===== config.mk =====
export PLATFORM = asap7
export DESIGN_NAME = fan_pwm_gen_flat
export DESIGN_NICKNAME = d
export VERILOG_FILES = /design/src/rtl/fan_pwm_gen_if.sv /design/src/rtl/fan_pwm_gen.sv /design/src/flat_wrapper.sv
export SDC_FILE = /design/constraint.sdc
export NUM_CORES = 1
export LEC_CHECK = 0
export ABC_AREA = 0
export BUFFER_PORTS_ARGS = -buffer_cell BUFx2_ASAP7_75t_R
export CORE_ASPECT_RATIO = 1.5
export CORE_UTILIZATION = 27
export CORNER = TC
export CTS_CLUSTER_SIZE = 30
export DETAILED_ROUTE_END_ITERATION = 6
export SYNTH_ARGS = -nofsm -noshare
export SYNTH_HDL_FRONTEND = slang
export SYNTH_SLANG_ARGS = --single-unit

===== constraint.sdc =====
# times in ps, capacitances in fF
create_clock -name clk_in -period 300 [get_ports clk_in]
set_input_delay 0 -clock clk_in [delete_from_list [all_inputs] [get_ports clk_in]]
set_output_delay 0 -clock clk_in [all_outputs]
set_load 2 [all_outputs]

===== src/rtl/fan_pwm_gen_if.sv =====
`default_nettype none
// ---------------------------------------------------------------------------
// fan_pwm_gen_if : speed request / PWM status bundle for fan_pwm_gen
// Rev 1.0
// ---------------------------------------------------------------------------
interface fan_pwm_gen_if;
  logic       tick_en;
  logic [1:0] speed_sel;
  logic       pwm_out;
  logic [6:0] duty_cur;
  logic       running;
  logic       ramping;

  modport master (
    output tick_en, speed_sel,
    input  pwm_out, duty_cur, running, ramping
  );

  modport slave (
    input  tick_en, speed_sel,
    output pwm_out, duty_cur, running, ramping
  );
endinterface
`default_nettype wire


===== src/rtl/fan_pwm_gen.sv =====
`default_nettype none
// ---------------------------------------------------------------------------
// fan_pwm_gen : fan PWM generator with OFF/RUN control and optional soft-start
//               ramp (define FAN_SOFT_START_EN to build the RAMP state)
// Rev 1.0
// ---------------------------------------------------------------------------
module fan_pwm_gen #(
  parameter int PERIOD    = 100,
  parameter int RAMP_STEP = 5
) (
  input  logic             clk_in,
  input  logic             rst_n,
  fan_pwm_gen_if.slave     bus
);

`ifdef FAN_SOFT_START_EN
  typedef enum logic [1:0] {ST_OFF = 2'd0, ST_RUN = 2'd1, ST_RAMP = 2'd2} state_t;
`else
  typedef enum logic [1:0] {ST_OFF = 2'd0, ST_RUN = 2'd1} state_t;
`endif

  localparam logic [6:0]  LAST_PHASE = 7'(PERIOD - 1);
  localparam logic [13:0] PERIOD_W   = 14'(PERIOD);

  if (PERIOD < 2 || PERIOD > 127 || RAMP_STEP < 1 || RAMP_STEP > 100) begin : g_param_check
    $error("fan_pwm_gen: PERIOD or RAMP_STEP out of range");
  end

  state_t      state, state_next;
  logic [6:0]  phase;
  logic [6:0]  duty, duty_next;
  logic [6:0]  target;
  logic [13:0] thresh;
  logic        boundary;
  logic        pwm_q;

  assign boundary = bus.tick_en && (phase == LAST_PHASE);

  always_comb begin
    case (bus.speed_sel)
      2'b00:   target = 7'd0;
      2'b01:   target = 7'd30;
      2'b10:   target = 7'd60;
      default: target = 7'd100;
    endcase
  end

  // duty 100 gives thresh == PERIOD, so phase < thresh holds across the wrap
  assign thresh = (14'(duty) * PERIOD_W) / 14'd100;

`ifdef FAN_SOFT_START_EN
  localparam logic [7:0] STEP_W = 8'(RAMP_STEP);
  logic [7:0] ramp_sum;
  logic       ramp_hit;
  assign ramp_sum = {1'b0, duty} + STEP_W;
  assign ramp_hit = (ramp_sum >= {1'b0, target});
`endif

  always_ff @(posedge clk_in or negedge rst_n) begin
    if (!rst_n) begin
      state <= ST_OFF;
    end else begin
      state <= state_next;
    end
  end

  always_comb begin
    state_next = state;
    duty_next  = duty;
    if (boundary) begin
      if (target == 7'd0) begin
        state_next = ST_OFF;
        duty_next  = 7'd0;
      end else if (target <= duty) begin
        // decreases (and an exact match) settle immediately
        state_next = ST_RUN;
        duty_next  = target;
      end else begin
`ifdef FAN_SOFT_START_EN
        if (ramp_hit) begin
          state_next = ST_RUN;
          duty_next  = target;
        end else begin
          state_next = ST_RAMP;
          duty_next  = ramp_sum[6:0];
        end
`else
        state_next = ST_RUN;
        duty_next  = target;
`endif
      end
    end
  end

  always_ff @(posedge clk_in or negedge rst_n) begin
    if (!rst_n) begin
      phase <= 7'd0;
      duty  <= 7'd0;
      pwm_q <= 1'b0;
    end else begin
      if (bus.tick_en) begin
        phase <= (phase == LAST_PHASE) ? 7'd0 : phase + 7'd1;
      end
      duty  <= duty_next;
      pwm_q <= ({7'd0, phase} < thresh);
    end
  end

  assign bus.pwm_out  = pwm_q;
  assign bus.duty_cur = duty;
  assign bus.running  = (state != ST_OFF);
`ifdef FAN_SOFT_START_EN
  assign bus.ramping  = (state == ST_RAMP);
`else
  assign bus.ramping  = 1'b0;
`endif

endmodule
`default_nettype wire

===== src/flat_wrapper.sv =====
// flat-port wrapper written by rule: the top's interface ports become plain ports
module fan_pwm_gen_flat 
#(
  parameter int PERIOD    = 100,
  parameter int RAMP_STEP = 5
)
  (clk_in, rst_n, bus_tick_en, bus_speed_sel, bus_pwm_out, bus_duty_cur, bus_running, bus_ramping);
  fan_pwm_gen_if bus_i ();
  input  logic clk_in;
  input  logic rst_n;
  input wire logic [$bits(bus_i.tick_en)-1:0] bus_tick_en;
  input wire logic [$bits(bus_i.speed_sel)-1:0] bus_speed_sel;
  output wire logic [$bits(bus_i.pwm_out)-1:0] bus_pwm_out;
  output wire logic [$bits(bus_i.duty_cur)-1:0] bus_duty_cur;
  output wire logic [$bits(bus_i.running)-1:0] bus_running;
  output wire logic [$bits(bus_i.ramping)-1:0] bus_ramping;
  assign bus_i.tick_en = bus_tick_en;
  assign bus_i.speed_sel = bus_speed_sel;
  assign bus_pwm_out = bus_i.pwm_out;
  assign bus_duty_cur = bus_i.duty_cur;
  assign bus_running = bus_i.running;
  assign bus_ramping = bus_i.ramping;
  fan_pwm_gen #(.PERIOD(PERIOD), .RAMP_STEP(RAMP_STEP)) u_core (.clk_in(clk_in), .rst_n(rst_n), .bus(bus_i));
endmodule

After elaboration in Yosys (flattened, before gate mapping)
Index checks and enable logic that the tools add are counted.
{"block": "totals", "register_bits": 17, "input_bits": 5, "elab_cells": 19}
{"block": "op_classes", "add_sub_neg": 1, "n_mul": 1, "div": 1, "magnitude_cmp": 1, "eq_ne": 3, "mux": 4, "reduce_logical": 4}
{"op": "$pmux 7 s3", "count": 1}
{"op": "$div 14x7->14 const B", "count": 1}
{"op": "$lt 7x14->1", "count": 1}
{"op": "$mux 7", "count": 2}
{"op": "$mul 7x5->12 const B", "count": 1}
{"op": "$add 7x1->7 const B", "count": 1}
{"op": "$eq 7x7->1 const B", "count": 1}
{"op": "$logic_not 7->1", "count": 1}
{"op": "$eq 2x1->1 const B", "count": 1}
{"op": "$eq 2x2->1 const B", "count": 1}
{"op": "$logic_not 2->1", "count": 1}
{"op": "$reduce_bool 2->1", "count": 1}
{"op": "$logic_and 1x1->1", "count": 1}
{"op": "$mux 1", "count": 1}

Longest topological paths before layout
Gate-level depths: netlist (run 1).
{"block": "depth", "depth_word": 4, "ltp_mapped": 6, "ltp_nobuf": 4}

Worst setup path before layout (run 1)
Ideal clock, no wire load.
{"block": "synth_path", "path_type": "reg2reg", "start": "register u_core.phase[5]", "end": "register u_core.state[0]", "setup_time_ps": 7.7, "t_arrival_ps": 229.3, "required_time_ps": 292.3, "setup_slack_ps": 63.1, "path_stages_with_launch": 7, "path_buffers": 2, "synth_period_minus_slack_ps": 236.9, "cell_sequence": "DFFASRHQNx1 -> BUFx6f -> OR2x2 -> OR5x1 -> BUFx6f -> OR3x1 -> AND2x4"}
{"block": "synth_between", "elab_chain_cells": 2}
{"item": "start, declared", "line_no": "fan_pwm_gen.sv:30", "rtl": "logic [6:0] phase;"}
{"item": "start signal, assigned", "line_no": "fan_pwm_gen.sv:102", "rtl": "phase <= (phase == LAST_PHASE) ? 7'd0 : phase + 7'd1;"}
{"item": "$eq 7x7->1", "line_no": "fan_pwm_gen.sv:37", "rtl": "assign boundary = bus.tick_en && (phase == LAST_PHASE);"}
{"item": "$logic_and 1x1->1", "line_no": "fan_pwm_gen.sv:37"}
{"item": "end signal, assigned", "line_no": "fan_pwm_gen.sv:63", "rtl": "state <= state_next;"}
{"item": "end, declared", "line_no": "fan_pwm_gen.sv:29", "rtl": "state_t state, state_next;"}
Every way passes these cells.
A chain may end at the register's enable or synchronous reset.

Worst setup path after layout (run 1)
{"block": "layout_path", "start": "register u_core.phase[6]", "end": "register u_core.duty[6] (netlist: u_core.bus.duty_cur[6])"}
{"block": "layout_between", "elab_chain_cells": 2}
{"item": "$eq 7x7->1", "line_no": "fan_pwm_gen.sv:37"}
{"item": "$logic_and 1x1->1", "line_no": "fan_pwm_gen.sv:37"}
{"item": "end signal, assigned", "line_no": "fan_pwm_gen.sv:104", "rtl": "duty <= duty_next;"}
{"item": "end, declared", "line_no": "fan_pwm_gen.sv:31", "rtl": "logic [6:0] duty, duty_next;"}
Every way passes these cells.

==> impl_summary.log, run 1 <==
INFO  metric ys_seq_elements = 13
INFO  metric dp.final_hpwl = 159 um
INFO  metric numPlacedInstances = 152
INFO  metric drive_gt1_share = 40.7%
INFO  metric multiInputGateArea = 4.77 um2
INFO  metric max-clock-path-buffers = 2
INFO  metric power.share.switching = 37.2%
INFO  metric path_max_fanout = 10
INFO  metric floorplan.rows = 28
INFO  metric comb_power_share = 52.1%
INFO  metric grt_max_degree = 14
INFO  metric worst_path_max_delay_cell = OR5x1_ASAP7_75t_R
INFO  metric final_cell_mix = BUFx2_ASAP7_75t_R (24), DFFASRHQNx1_ASAP7_75t_R (13), TIEHIx1_ASAP7_75t_R (13), INVx1_ASAP7_75t_R (11), AOI21x1_ASAP7_75t_R (6)
INFO  metric clk_pwr_share = 10.1%
INFO  metric fill_cells = 209
INFO  metric synth_cells = 76
INFO  metric max-slew-margin-rel = 69.7%
INFO  metric ff_latch_area = 4.93 um2
INFO  metric chipWidth = 7.23 um
INFO  metric drcViolationCount = 0
INFO  metric static-leakage-power = 8.65 nW
INFO  metric internal-power = 188 uW
INFO  metric grt_pass1_wl = 336 um
INFO  metric critPathLaunchType = flip-flop
INFO  metric synthesis.area = 11.1 um2
INFO  metric report.power.total = 299 uW
INFO  metric die_area = 71.2 um2
INFO  metric switchingPower = 111 uW
INFO  metric globalRouteTotalUtil = 3.74%
INFO  metric insertedDiodeCount = 0
INFO  metric synth_seq_area_share = 44.5%
INFO  metric cts_buffers = 3
INFO  metric final.setup.tns = 0 ps
INFO  metric synth.top_cells.by_area = DFFASRHQNx1_ASAP7_75t_R (44%), AOI21x1_ASAP7_75t_R (6.3%), INVx1_ASAP7_75t_R (4.3%), BUFx2_ASAP7_75t_R (3.9%), AND2x2_ASAP7_75t_R (3.2%)
INFO  metric peakVddDrop = 3650 uV
INFO  metric max_cap_viol_count = 0
INFO  metric yosys_warnings = 1
INFO  metric tightestPinTransition = 97.0 ps
INFO  metric gp_congestion = 0.478
INFO  metric class_of_the_tightest_hold_or_removal_check = input port to flip-flop
INFO  metric worst_ep_arrival_time = 319 ps
INFO  metric wl_m2 = 64 um
INFO  metric synthDominantAreaCellType = DFFASRHQNx1_ASAP7_75t_R
INFO  metric routedWlPerCell = 1.20 um
INFO  metric tritoncts = built
INFO  metric clkLatencyLatePin = 41 ps
INFO  metric cts-htree-levels = 1
INFO  metric number_of_global_route_vias_before_repair = 741
INFO  metric timing.clock.skew = 2.97 ps
INFO  metric drt.antenna.violating_nets = 0
INFO  metric synth_compound_gate_area_share = 20.8%
INFO  metric synth.avg_cell_area = 0.146 um2
INFO  metric critical_path.cell_chain = OR2x2, OR5x1, AOI21x1, BUFx2, AOI21x1, BUFx2
INFO  metric highest_metal_layer_with_signal_wires = M5
INFO  metric m3RoutedLength = 110 um
INFO  metric ctsRootBufferMaster = BUFx2_ASAP7_75t_R
INFO  metric final_hold_viols = 0
INFO  metric stdcell_count = 164
INFO  metric detailroute.via_count = 764
INFO  metric detail_route.vias_per_cell = 4.66
INFO  metric stdcell_area = 14.6 um2
INFO  metric dominant_combinational_cell_family_by_area_after_synthesis = compound AO/OA/AOI/OAI gates
INFO  metric floorplan.core_area = 39.2 um2
INFO  metric dpl-instance-area = 13.7 um2
INFO  metric timing_worst_setup_path_type = flip-flop to flip-flop
INFO  metric grt_overflow = 0
INFO  metric crit_path_max_incr_delay = 85 ps
INFO  metric finalNetCount = 114
INFO  metric synth_top_area_share = 44.5%
INFO  metric fin_crit = 281 ps
INFO  metric unrepaired_setup_endpoints_after_global_routing = no
INFO  metric yosys.cell_types.count = 28
INFO  metric report.final.slew_viol_count = 0
INFO  metric m4_length = 10 um
INFO  metric setup_violations = 0
INFO  metric worst_path_required = 338 ps
INFO  metric timing.final.crit_share = 93.6%
INFO  metric pwr_density_cell = 20500 mW/mm2
INFO  metric cts.sink_count = 13
INFO  metric drt_iter0_drc = 17
INFO  metric run_status = complete, no violations
INFO  metric port_buffers = 12
INFO  metric clock.fmax = 3560 MHz
INFO  metric area.growth.synth_to_final = 31.4%
INFO  metric drt_pass1_iterations = 2
INFO  metric die_h = 9.85 um
INFO  metric synthXorXnorAreaFrac = 4.34%
INFO  metric starting_density_of_the_core = 28.3%
INFO  metric mostFrequentLayoutCell = BUFx2_ASAP7_75t_R
INFO  metric yosys.area_share.adder = 0%
INFO  metric end_kind = flip-flop
INFO  metric post_cts_setup_repair_bufs = 0
INFO  metric ioPinCount = 15
INFO  metric clk_transition_reported_paths = 25 ps
INFO  metric synthSimpleGateAreaFrac = 17.9%
INFO  metric p_seq_share = 37.7%
INFO  metric finalWirelength = 196 um
==> logic make-up after synthesis <==
family | after synthesis
AOI/OAI and AO/OA | 18
and+or+nand+nor | 20
other | 2
DFF | 13
buffers and inverters | 20
xor gates and xnor gates | 3
==> Yosys cell counts (all sizes together) <==
library cell  count
BUF               9
OA22              2
OR2               3
TIELO             1
AO21              3
NAND3             1
AOI21             6
NOR2              1
XOR2              2
OR5               2
AO22              1
OAI21             1
TIEHI             1
OA21              1
OA222             1
AO222             1
OR4               1
XNOR2             1
DFFASRHQN        13
OR3               4
NAND2             2
AOI211            2
INV              11
AND5              1
AND2              5
==> routing by layer <==
layer	vias to the layer above	track usage [%]
M7	-	0
M6	0	0
M3	28	8.50
M4	15	1.14
M2	422	6.50
M5	0	1.83
M1	299	-
==> power by group through the flow <==
stage,logic (mW),clock network (mW),registers [mW]
after floorplan,0.127,0,0.112
after global placement,0.152,0,0.114
after detailed placement,0.154,0,0.115
after CTS,0.157,0.0307,0.113
after global routing,0.164,0.0321,0.115
final,0.156,0.0303,0.113
==> through the flow <==
step	hold slack [ps]	util, %	setup slack, ps
final	2.07	37.2	19.3
after global routing	2.50	37.2	8.68
after CTS	1.68	37.2	20.5
after detailed placement	6.75	34.9	41.9
after global placement	7.54	34.9	45.3
after floorplan	-21.2	-	63.1
==> critical path, delay by kind of cell (launching register included) <==
kind,cells,cell delay (ps)
DFF,1,78
and+or+nand+nor,2,119
buffers and inverters,2,46
AOI/OAI and AO/OA,2,32
==> cell type report <==
cell class                      instances  area share [%]
Clock buffer                            4            2.00
Inverter                               11            3.30
Multi-Input combinational cell         41            32.7
Sequential cell                        13            33.8
Tap cell                               56            11.2
Tie cell                               15            4.50
Timing Repair Buffer                   24            12.4
==> final timing paths <==
check	startpoint	end	slack (ps)	cells past startpoint
worst min-delay path	bus_speed_sel[0]	u_core.bus.duty_cur[1]	2	4
worst max-delay path	u_core.phase[6]	u_core.bus.duty_cur[6]	19	6
worst max register to register	u_core.phase[6]	u_core.bus.duty_cur[6]	19	6
min in group asynchronous	rst_n	u_core.phase[4]	3	4
worst min register to register	u_core.bus.duty_cur[1]	u_core.bus.duty_cur[1]	57	1
max in group asynchronous	rst_n	u_core.bus.pwm_out	276	4
==> registers in the layout, summed over array words and instances (netlist names) <==
register	flops
u_core.phase	7
u_core.bus.duty_cur	4
u_core.bus.pwm_out	1
u_core.state	1
==> timing repair <==
action | in CTS | in global routing
hold buffers | 8 | 0
hold endpoints to repair | 17 | 0
resized for setup | 0 | 0
Power figures use the tool's default switching activity.
==> inputs of run 2 (changes only) <==
--- a/config.mk
+++ b/config.mk
@@ -8,6 +8,7 @@
 export ABC_AREA = 0
 export BUFFER_PORTS_ARGS = -buffer_cell BUFx2_ASAP7_75t_R
 export CORE_ASPECT_RATIO = 1.5
+export CORE_MARGIN = 1
 export CORE_UTILIZATION = 27
 export CORNER = TC
 export CTS_CLUSTER_SIZE = 30
==> constraint.sdc (replaced) <==
# times in ps, capacitances in fF
create_clock -name clk_in -period 250 [get_ports clk_in]
set_input_delay 0 -clock clk_in [delete_from_list [all_inputs] [get_ports clk_in]]
set_output_delay 0 -clock clk_in [all_outputs]
set_load 2 [all_outputs]
==> run 2 against run 1 <==
Against the previous run:
- final cell count increased by 0.61%
- die area did not move
- critical path depth decreased by 2
- sequential cell count unchanged
- core utilization grew 0.26 points
- final area rose by 0.70%
- largest cell class unchanged
==> impl_summary.log, run 2 (synthesis gave the netlist of run 1 again) <==
INFO  metric routedWlPerCell = 1.10 um (-7.7%)
INFO  metric final_util = 37.4% (+0.26 points)
INFO  metric die_h = 9.85 um (unchanged)
INFO  metric clock.fmax = 4300 MHz (+21%)
INFO  metric r2r.worst_path.cells = 4 (-2)
INFO  metric whs_endpoint = u_core.bus.duty_cur[6]
INFO  metric stdcell_area = 14.7 um2 (+0.70%)
INFO  metric regToRegStartpoint = u_core.phase[5]
INFO  metric finalNetCount = 115 (+0.88%)
INFO  metric ioPinCount = 15 (unchanged)
INFO  metric finalWirelength = 182 um (-7.1%)
INFO  metric chipWidth = 7.23 um (unchanged)
INFO  metric fin_crit = 233 ps (-48.0 ps)
INFO  metric max_cap_viol_count = 0 (unchanged)
INFO  metric max-slew-margin-rel = 81.6% (+12 points)
INFO  metric end_kind = flip-flop
INFO  metric max-clock-path-buffers = 2 (unchanged)
INFO  metric class_of_the_tightest_hold_or_removal_check = input port to flip-flop
INFO  metric timing.hold.worst_path_depth = 4 (unchanged)
INFO  metric pwr_density_cell = 24400 mW/mm2 (+19%)
INFO  metric run_status = complete, no violations
INFO  metric die_area = 71.2 um2 (unchanged)
INFO  metric largest_reg_flops = 7 (unchanged)
INFO  metric unrepaired_setup_endpoints_after_global_routing = no
INFO  metric floorplan.rows = 28 (unchanged)
INFO  metric report.power.total = 358 uW (+20%)
INFO  metric grt_pass1_wl = 317 um (-5.7%)
INFO  metric cts_buffers = 3 (unchanged)
INFO  metric mostFrequentLayoutCell = BUFx2_ASAP7_75t_R
INFO  metric critPathLaunchType = flip-flop
INFO  metric floorplan.core_area = 39.2 um2 (unchanged)
INFO  metric insertedDiodeCount = 0 (unchanged)
INFO  metric final.setup.tns = 0 ps (unchanged)
INFO  metric grt_overflow = 0 (unchanged)
INFO  metric drt_iter0_drc = 7 (-10)
INFO  metric m3RoutedLength = 98 um (-11%)
INFO  metric post_cts_setup_repair_bufs = 0 (unchanged)
INFO  metric cts-htree-levels = 1 (unchanged)
INFO  metric drcViolationCount = 0 (unchanged)
INFO  metric ff2ff_setup_slack = 17 ps (-2 ps)
INFO  metric m4_length = 9 um (-10%)
INFO  metric worst_path_required = 288 ps (-50 ps)
INFO  metric drive_gt1_share = 42.2% (+1.5 points)
INFO  metric setup_slack = 17.4 ps (-1.96 ps)
INFO  metric drt.antenna.violating_nets = 0 (unchanged)
INFO  metric timing_worst_setup_path_type = flip-flop to flip-flop
INFO  metric pre_cts_ws = 12.6 ps (-29.3 ps)
INFO  metric worst_ep_arrival_time = 271 ps (-48 ps)
INFO  metric tightestPinTransition = 58.8 ps (-38.2 ps)
INFO  metric clk_transition_reported_paths = 24 ps (about the same)
INFO  metric setup_violations = 0 (unchanged)
INFO  metric dp.final_hpwl = 148 um (-7.0%)
INFO  metric static-leakage-power = 8.80 nW (+1.8%)
INFO  metric grt_max_degree = 14 (unchanged)
INFO  metric globalRouteTotalUtil = 3.49% (-0.25 points)
INFO  metric timing.clock.skew = 3.15 ps (+0.186 ps)
INFO  metric clkLatencyLatePin = 42 ps (about the same)
INFO  metric gp_congestion = 0.480 (+0.52%)
INFO  metric largest-register = u_core.phase
INFO  metric holdCritStartpoint = bus_speed_sel[1]
INFO  metric dpl-instance-area = 13.8 um2 (+0.64%)
INFO  metric final_hold_viols = 0 (unchanged)
INFO  metric final_cell_mix = BUFx2_ASAP7_75t_R (24), DFFASRHQNx1_ASAP7_75t_R (13), TIEHIx1_ASAP7_75t_R (13), INVx1_ASAP7_75t_R (11), AOI21x1_ASAP7_75t_R (6)
INFO  metric port_buffers = 12 (unchanged)
INFO  metric peakVddDrop = 4860 uV (+33%)
INFO  metric wl_m2 = 63 um (-1.6%)
INFO  metric drt_pass1_iterations = 3 (+1)
INFO  metric detailroute.via_count = 749 (-2.0%)
INFO  metric number_of_global_route_vias_before_repair = 760 (+2.6%)
INFO  metric crit-reg2reg-capture = u_core.state[0]
INFO  metric timing.final.crit_share = 93.1% (-0.50 points)
INFO  metric path_max_fanout = 10 (unchanged)
INFO  metric detail_route.vias_per_cell = 4.54 (-2.6%)
INFO  metric area.growth.synth_to_final = 32.4%
INFO  metric starting_density_of_the_core = 28.3% (unchanged)
INFO  metric ctsRootBufferMaster = BUFx2_ASAP7_75t_R
INFO  metric tritoncts = built
INFO  metric cts.sink_count = 13 (unchanged)
INFO  metric report.final.slew_viol_count = 0 (unchanged)
[run 2: how the worst max path moves through the flow]
stage | startpoint | end | slack [ps] | depth (start not counted)
final | u_core.phase[5] | u_core.state[0] | 17 | 4
after global routing | u_core.phase[2] | u_core.state[0] | 13 | 4
after floorplan | u_core.phase[5] | u_core.state[0] | 13 | 6
after global placement | u_core.phase[6] | u_core.state[0] | 15 | 4
after detailed placement | u_core.phase[6] | u_core.state[0] | 13 | 4
after CTS | u_core.phase[5] | u_core.state[0] | 8 | 4
[run 2: cell type report]
cell class | count | area [um2]
fill | 188 | 24.5
sequential | 13 | 4.93
multi-input combinational | 41 | 4.78
timing repair buffer | 25 | 1.90
tap | 56 | 1.63
tie | 15 | 0.656
inverter | 11 | 0.481
clock buffer | 4 | 0.292
[run 2: power breakdown]
part | switching [mW] | leakage [nW] | internal (mW)
sequential | 0.0225 | 2.38 | 0.110
clock | 0.0197 | 0.273 | 0.0162
combinational | 0.0896 | 6.14 | 0.100
[run 2: per-layer routing]
| layer | track usage, % | part of all wire, % | up-vias |
|---|---|---|---|
| M7 | 0 | 0 | - |
| M6 | 0 | 0 | 0 |
| M5 | 1.94 | 5.5 | 0 |
| M4 | 0.900 | 4.9 | 16 |
| M3 | 7.26 | 54 | 31 |
| M2 | 6.81 | 35 | 401 |
| M1 | - | - | 301 |
[run 2: stage by stage]
step / hold WS [ps] / cells
after floorplan: -21.2 / 89
after global placement: 7.18 / 153
after detailed placement: 7.63 / 153
after CTS: 0.310 / 165
after global routing: 0.0984 / 165
final: 0.934 / 165
[run 2: timing repair]
action | 4_1_cts | 5_1_grt
setup endpoints to repair | 0 | 1
endpoints found under the hold margin | 17 | 0
resized for setup | 0 | 1
hold buffers | 8 | 0
[run 2: critical path: stages, from the launching register on]
cell                     delay, ps
DFFASRHQNx1_ASAP7_75t_R         62
OR2x2_ASAP7_75t_R               29
OR5x2_ASAP7_75t_R               79
OR3x1_ASAP7_75t_R               38
AND2x4_ASAP7_75t_R              19
==> inputs of run 3 (changes only) <==
--- a/config.mk
+++ b/config.mk
@@ -8,7 +8,7 @@
 export ABC_AREA = 0
 export BUFFER_PORTS_ARGS = -buffer_cell BUFx2_ASAP7_75t_R
 export CORE_ASPECT_RATIO = 1.5
-export CORE_MARGIN = 1
+export CORE_MARGIN = 1.2
 export CORE_UTILIZATION = 27
 export CORNER = TC
 export CTS_CLUSTER_SIZE = 30
==> constraint.sdc (replaced) <==
# times in ps, capacitances in fF
create_clock -name clk_in -period 250 [get_ports clk_in]
set_input_delay 0 -clock clk_in [delete_from_list [all_inputs] [get_ports clk_in]]
set_output_delay 0 -clock clk_in [all_outputs]
set_load 0.5 [all_outputs]
==> run 3 against run 2 <==
Against the previous run:
- core utilization increased by 0.19 points
- clock power increased by 3%
- sequential share of layout area decreased by 0.17 points
- non-clock buffer count increased by 1
- sequential cell count unchanged
- register-to-register slack improved by 4 ps
- maximum frequency increased by 1.6%
- first-iteration DRC count increased by 29%
- sequential power about the same
- critical path depth increased by 1
- critical endpoint is now u_core.bus.duty_cur[6]
- largest power group unchanged
==> impl_summary.log, run 3 (synthesis gave the netlist of run 1 again) <==
INFO  metric clk_transition_reported_paths = 24 ps (about the same)
INFO  metric path_max_fanout = 6 (-4)
INFO  metric die_area = 78.2 um2 (+9.8%)
INFO  metric port_buffers = 12 (unchanged)
INFO  metric chipWidth = 7.63 um (+5.5%)
INFO  metric max-clock-path-buffers = 2 (unchanged)
INFO  metric clkLatencyLatePin = 42 ps (about the same)
INFO  metric unrepaired_setup_endpoints_after_global_routing = no
INFO  metric end_kind = flip-flop
INFO  metric run_status = complete, no violations
INFO  metric grt_pass1_wl = 338 um (+6.6%)
INFO  metric pwr_density_cell = 23500 mW/mm2 (-3.6%)
INFO  metric worst_path_required = 287 ps (about the same)
INFO  metric ioPinCount = 15 (unchanged)
INFO  metric post_cts_setup_repair_bufs = 0 (unchanged)
INFO  metric gp_congestion = 0.474 (-1.3%)
INFO  metric final_util = 37.6% (+0.19 points)
INFO  metric final_hold_viols = 0 (unchanged)
INFO  metric cts.sink_count = 13 (unchanged)
INFO  metric final_cell_mix = BUFx2_ASAP7_75t_R (24), DFFASRHQNx1_ASAP7_75t_R (13), TIEHIx1_ASAP7_75t_R (13), INVx1_ASAP7_75t_R (11)
INFO  metric fin_crit = 229 ps (-3.57 ps)
INFO  metric class_of_the_tightest_hold_or_removal_check = input port to flip-flop
INFO  metric m3RoutedLength = 108 um (+10%)
INFO  metric starting_density_of_the_core = 28.3% (unchanged)
INFO  metric resized_gates_after_cts = 0 (unchanged)
INFO  metric finalWirelength = 193 um (+6.0%)
INFO  metric detail_route.vias_per_cell = 4.49 (-1.0%)
INFO  metric dp.final_hpwl = 147 um (-0.88%)
INFO  metric cts.hold.buffers_added = 8 (unchanged)
INFO  metric ctsRootBufferMaster = BUFx2_ASAP7_75t_R
INFO  metric numPlacedInstances = 154 (+0.65%)
INFO  metric clock.fmax = 4370 MHz (+1.6%)
INFO  metric max_cap_viol_count = 0 (unchanged)
INFO  metric pre_cts_ws = 23.6 ps (+11.0 ps)
INFO  metric globalRouteTotalUtil = 3.40% (-0.093 points)
INFO  metric cts_buffers = 3 (unchanged)
INFO  metric drt_pass1_iterations = 3 (unchanged)
INFO  metric finalNetCount = 116 (+0.87%)
INFO  metric ff2ff_setup_slack = 21 ps (+4 ps)
INFO  metric tritoncts = built
INFO  metric worst_ep_arrival_time = 266 ps (-4 ps)
INFO  metric r2r.worst_path.cells = 5 (+1)
INFO  metric detailroute.via_count = 746 (-0.40%)
INFO  metric area.growth.synth_to_final = 33.0%
INFO  metric static-leakage-power = 8.89 nW (+1.0%)
INFO  metric floorplan.core_area = 39.2 um2 (unchanged)
INFO  metric drive_gt1_share = 41.8% (-0.38 points)
INFO  metric m4_length = 5 um (-44%)
INFO  metric cts-htree-levels = 1 (unchanged)
INFO  metric drt_iter0_drc = 9 (+2)
INFO  metric max-slew-margin-rel = 81.7% (about the same)
INFO  metric grt_max_degree = 14 (unchanged)
INFO  metric setup_slack = 20.9 ps (+3.57 ps)
INFO  metric stdcell_area = 14.7 um2 (+0.50%)
INFO  metric report.final.slew_viol_count = 0 (unchanged)
INFO  metric grt_overflow = 0 (unchanged)
INFO  metric mostFrequentLayoutCell = BUFx2_ASAP7_75t_R
INFO  metric largest-register = u_core.phase
INFO  metric wl_m2 = 69 um (+9.5%)
INFO  metric floorplan.rows = 28 (unchanged)
INFO  metric setup_violations = 0 (unchanged)
INFO  metric final.setup.tns = 0 ps (unchanged)
INFO  metric dpl-instance-area = 13.9 um2 (+0.64%)
INFO  metric routedWlPerCell = 1.16 um (+5.4%)
INFO  metric timing_worst_setup_path_type = flip-flop to flip-flop
INFO  metric regToRegStartpoint = u_core.phase[6]
INFO  metric stdcell_count = 166 (+0.61%)
INFO  metric timing.final.crit_share = 91.6% (-1.4 points)
INFO  metric critPathLaunch = u_core.phase[6]
INFO  metric endpoint = u_core.bus.duty_cur[6]
INFO  metric timing.clock.skew = 2.38 ps (-0.770 ps)
INFO  metric tightestPinTransition = 58.6 ps (-0.240 ps)
INFO  metric die_h = 10.2 um (+4.1%)
INFO  metric peakVddDrop = 4900 uV (+0.84%)
INFO  metric crit-reg2reg-capture = u_core.bus.duty_cur[6]
INFO  metric number_of_global_route_vias_before_repair = 771 (+1.4%)
INFO  metric drt.antenna.violating_nets = 0 (unchanged)
INFO  metric critPathLaunchType = flip-flop
INFO  metric largest_reg_flops = 7 (unchanged)
INFO  metric drcViolationCount = 0 (unchanged)
INFO  metric insertedDiodeCount = 0 (unchanged)
==> run 3: changes by cell type in the layout (fill, tap and decap cells not counted), sizes merged <==
cell,before,now
BUF,29,30
==> run 3: power breakdown <==
part           switching, mW  leakage (nW)  internal (mW)
combinational         0.0775          6.23          0.100
sequential            0.0224          2.38          0.110
clock                 0.0207         0.273         0.0163
==> run 3: routing by layer <==
layer / track usage [%] / part of all wire, % / up-vias
M1: - / - / 303
M2: 7.16 / 36 / 405
M3: 7.08 / 56 / 24
M4: 0.529 / 2.6 / 14
M5: 1.69 / 4.7 / 0
M6: 0 / 0 / 0
M7: 0 / 0 / -
==> run 3: worst min path at each step <==
stage                              to  cells past startpoint  slack [ps]         from
2_1_floorplan  u_core.bus.duty_cur[1]                      0         -21        rst_n
3_3_place_gp       u_core.bus.pwm_out                      1           6        rst_n
3_5_place_dp   u_core.bus.duty_cur[5]                      1           8        rst_n
4_1_cts               u_core.phase[0]                      3           2  bus_tick_en
5_1_grt               u_core.phase[0]                      3         0.7  bus_tick_en
6_report              u_core.phase[0]                      3           3  bus_tick_en
==> run 3: layout make-up <==
cell class	count	area, um2
repair buffers	26	1.98
inverters	11	0.481
flip-flops and latches	13	4.93
multi-input cells	41	4.77
fillers	212	24.5
tie cells	15	0.656
well taps	56	1.63
clock buffers	4	0.292
==> run 3: metrics by stage <==
| stage | total power, mW | hold WS [ps] |
|---|---|---|
| finish | 0.347 | 3.21 |
| global route | 0.364 | 0.710 |
| CTS | 0.350 | 1.89 |
| detailed placement | 0.312 | 7.73 |
| global placement | 0.310 | 6.23 |
| floorplan | 0.275 | -21.2 |
==> run 3: worst max-delay path, stage by stage, from the launching register on <==
cell and delay [ps]:
DFFASRHQNx1_ASAP7_75t_R 64, OR2x2_ASAP7_75t_R 29, OR5x1_ASAP7_75t_R 69, BUFx3_ASAP7_75t_R 36, AOI21x1_ASAP7_75t_R 16, AOI21x1_ASAP7_75t_R 10
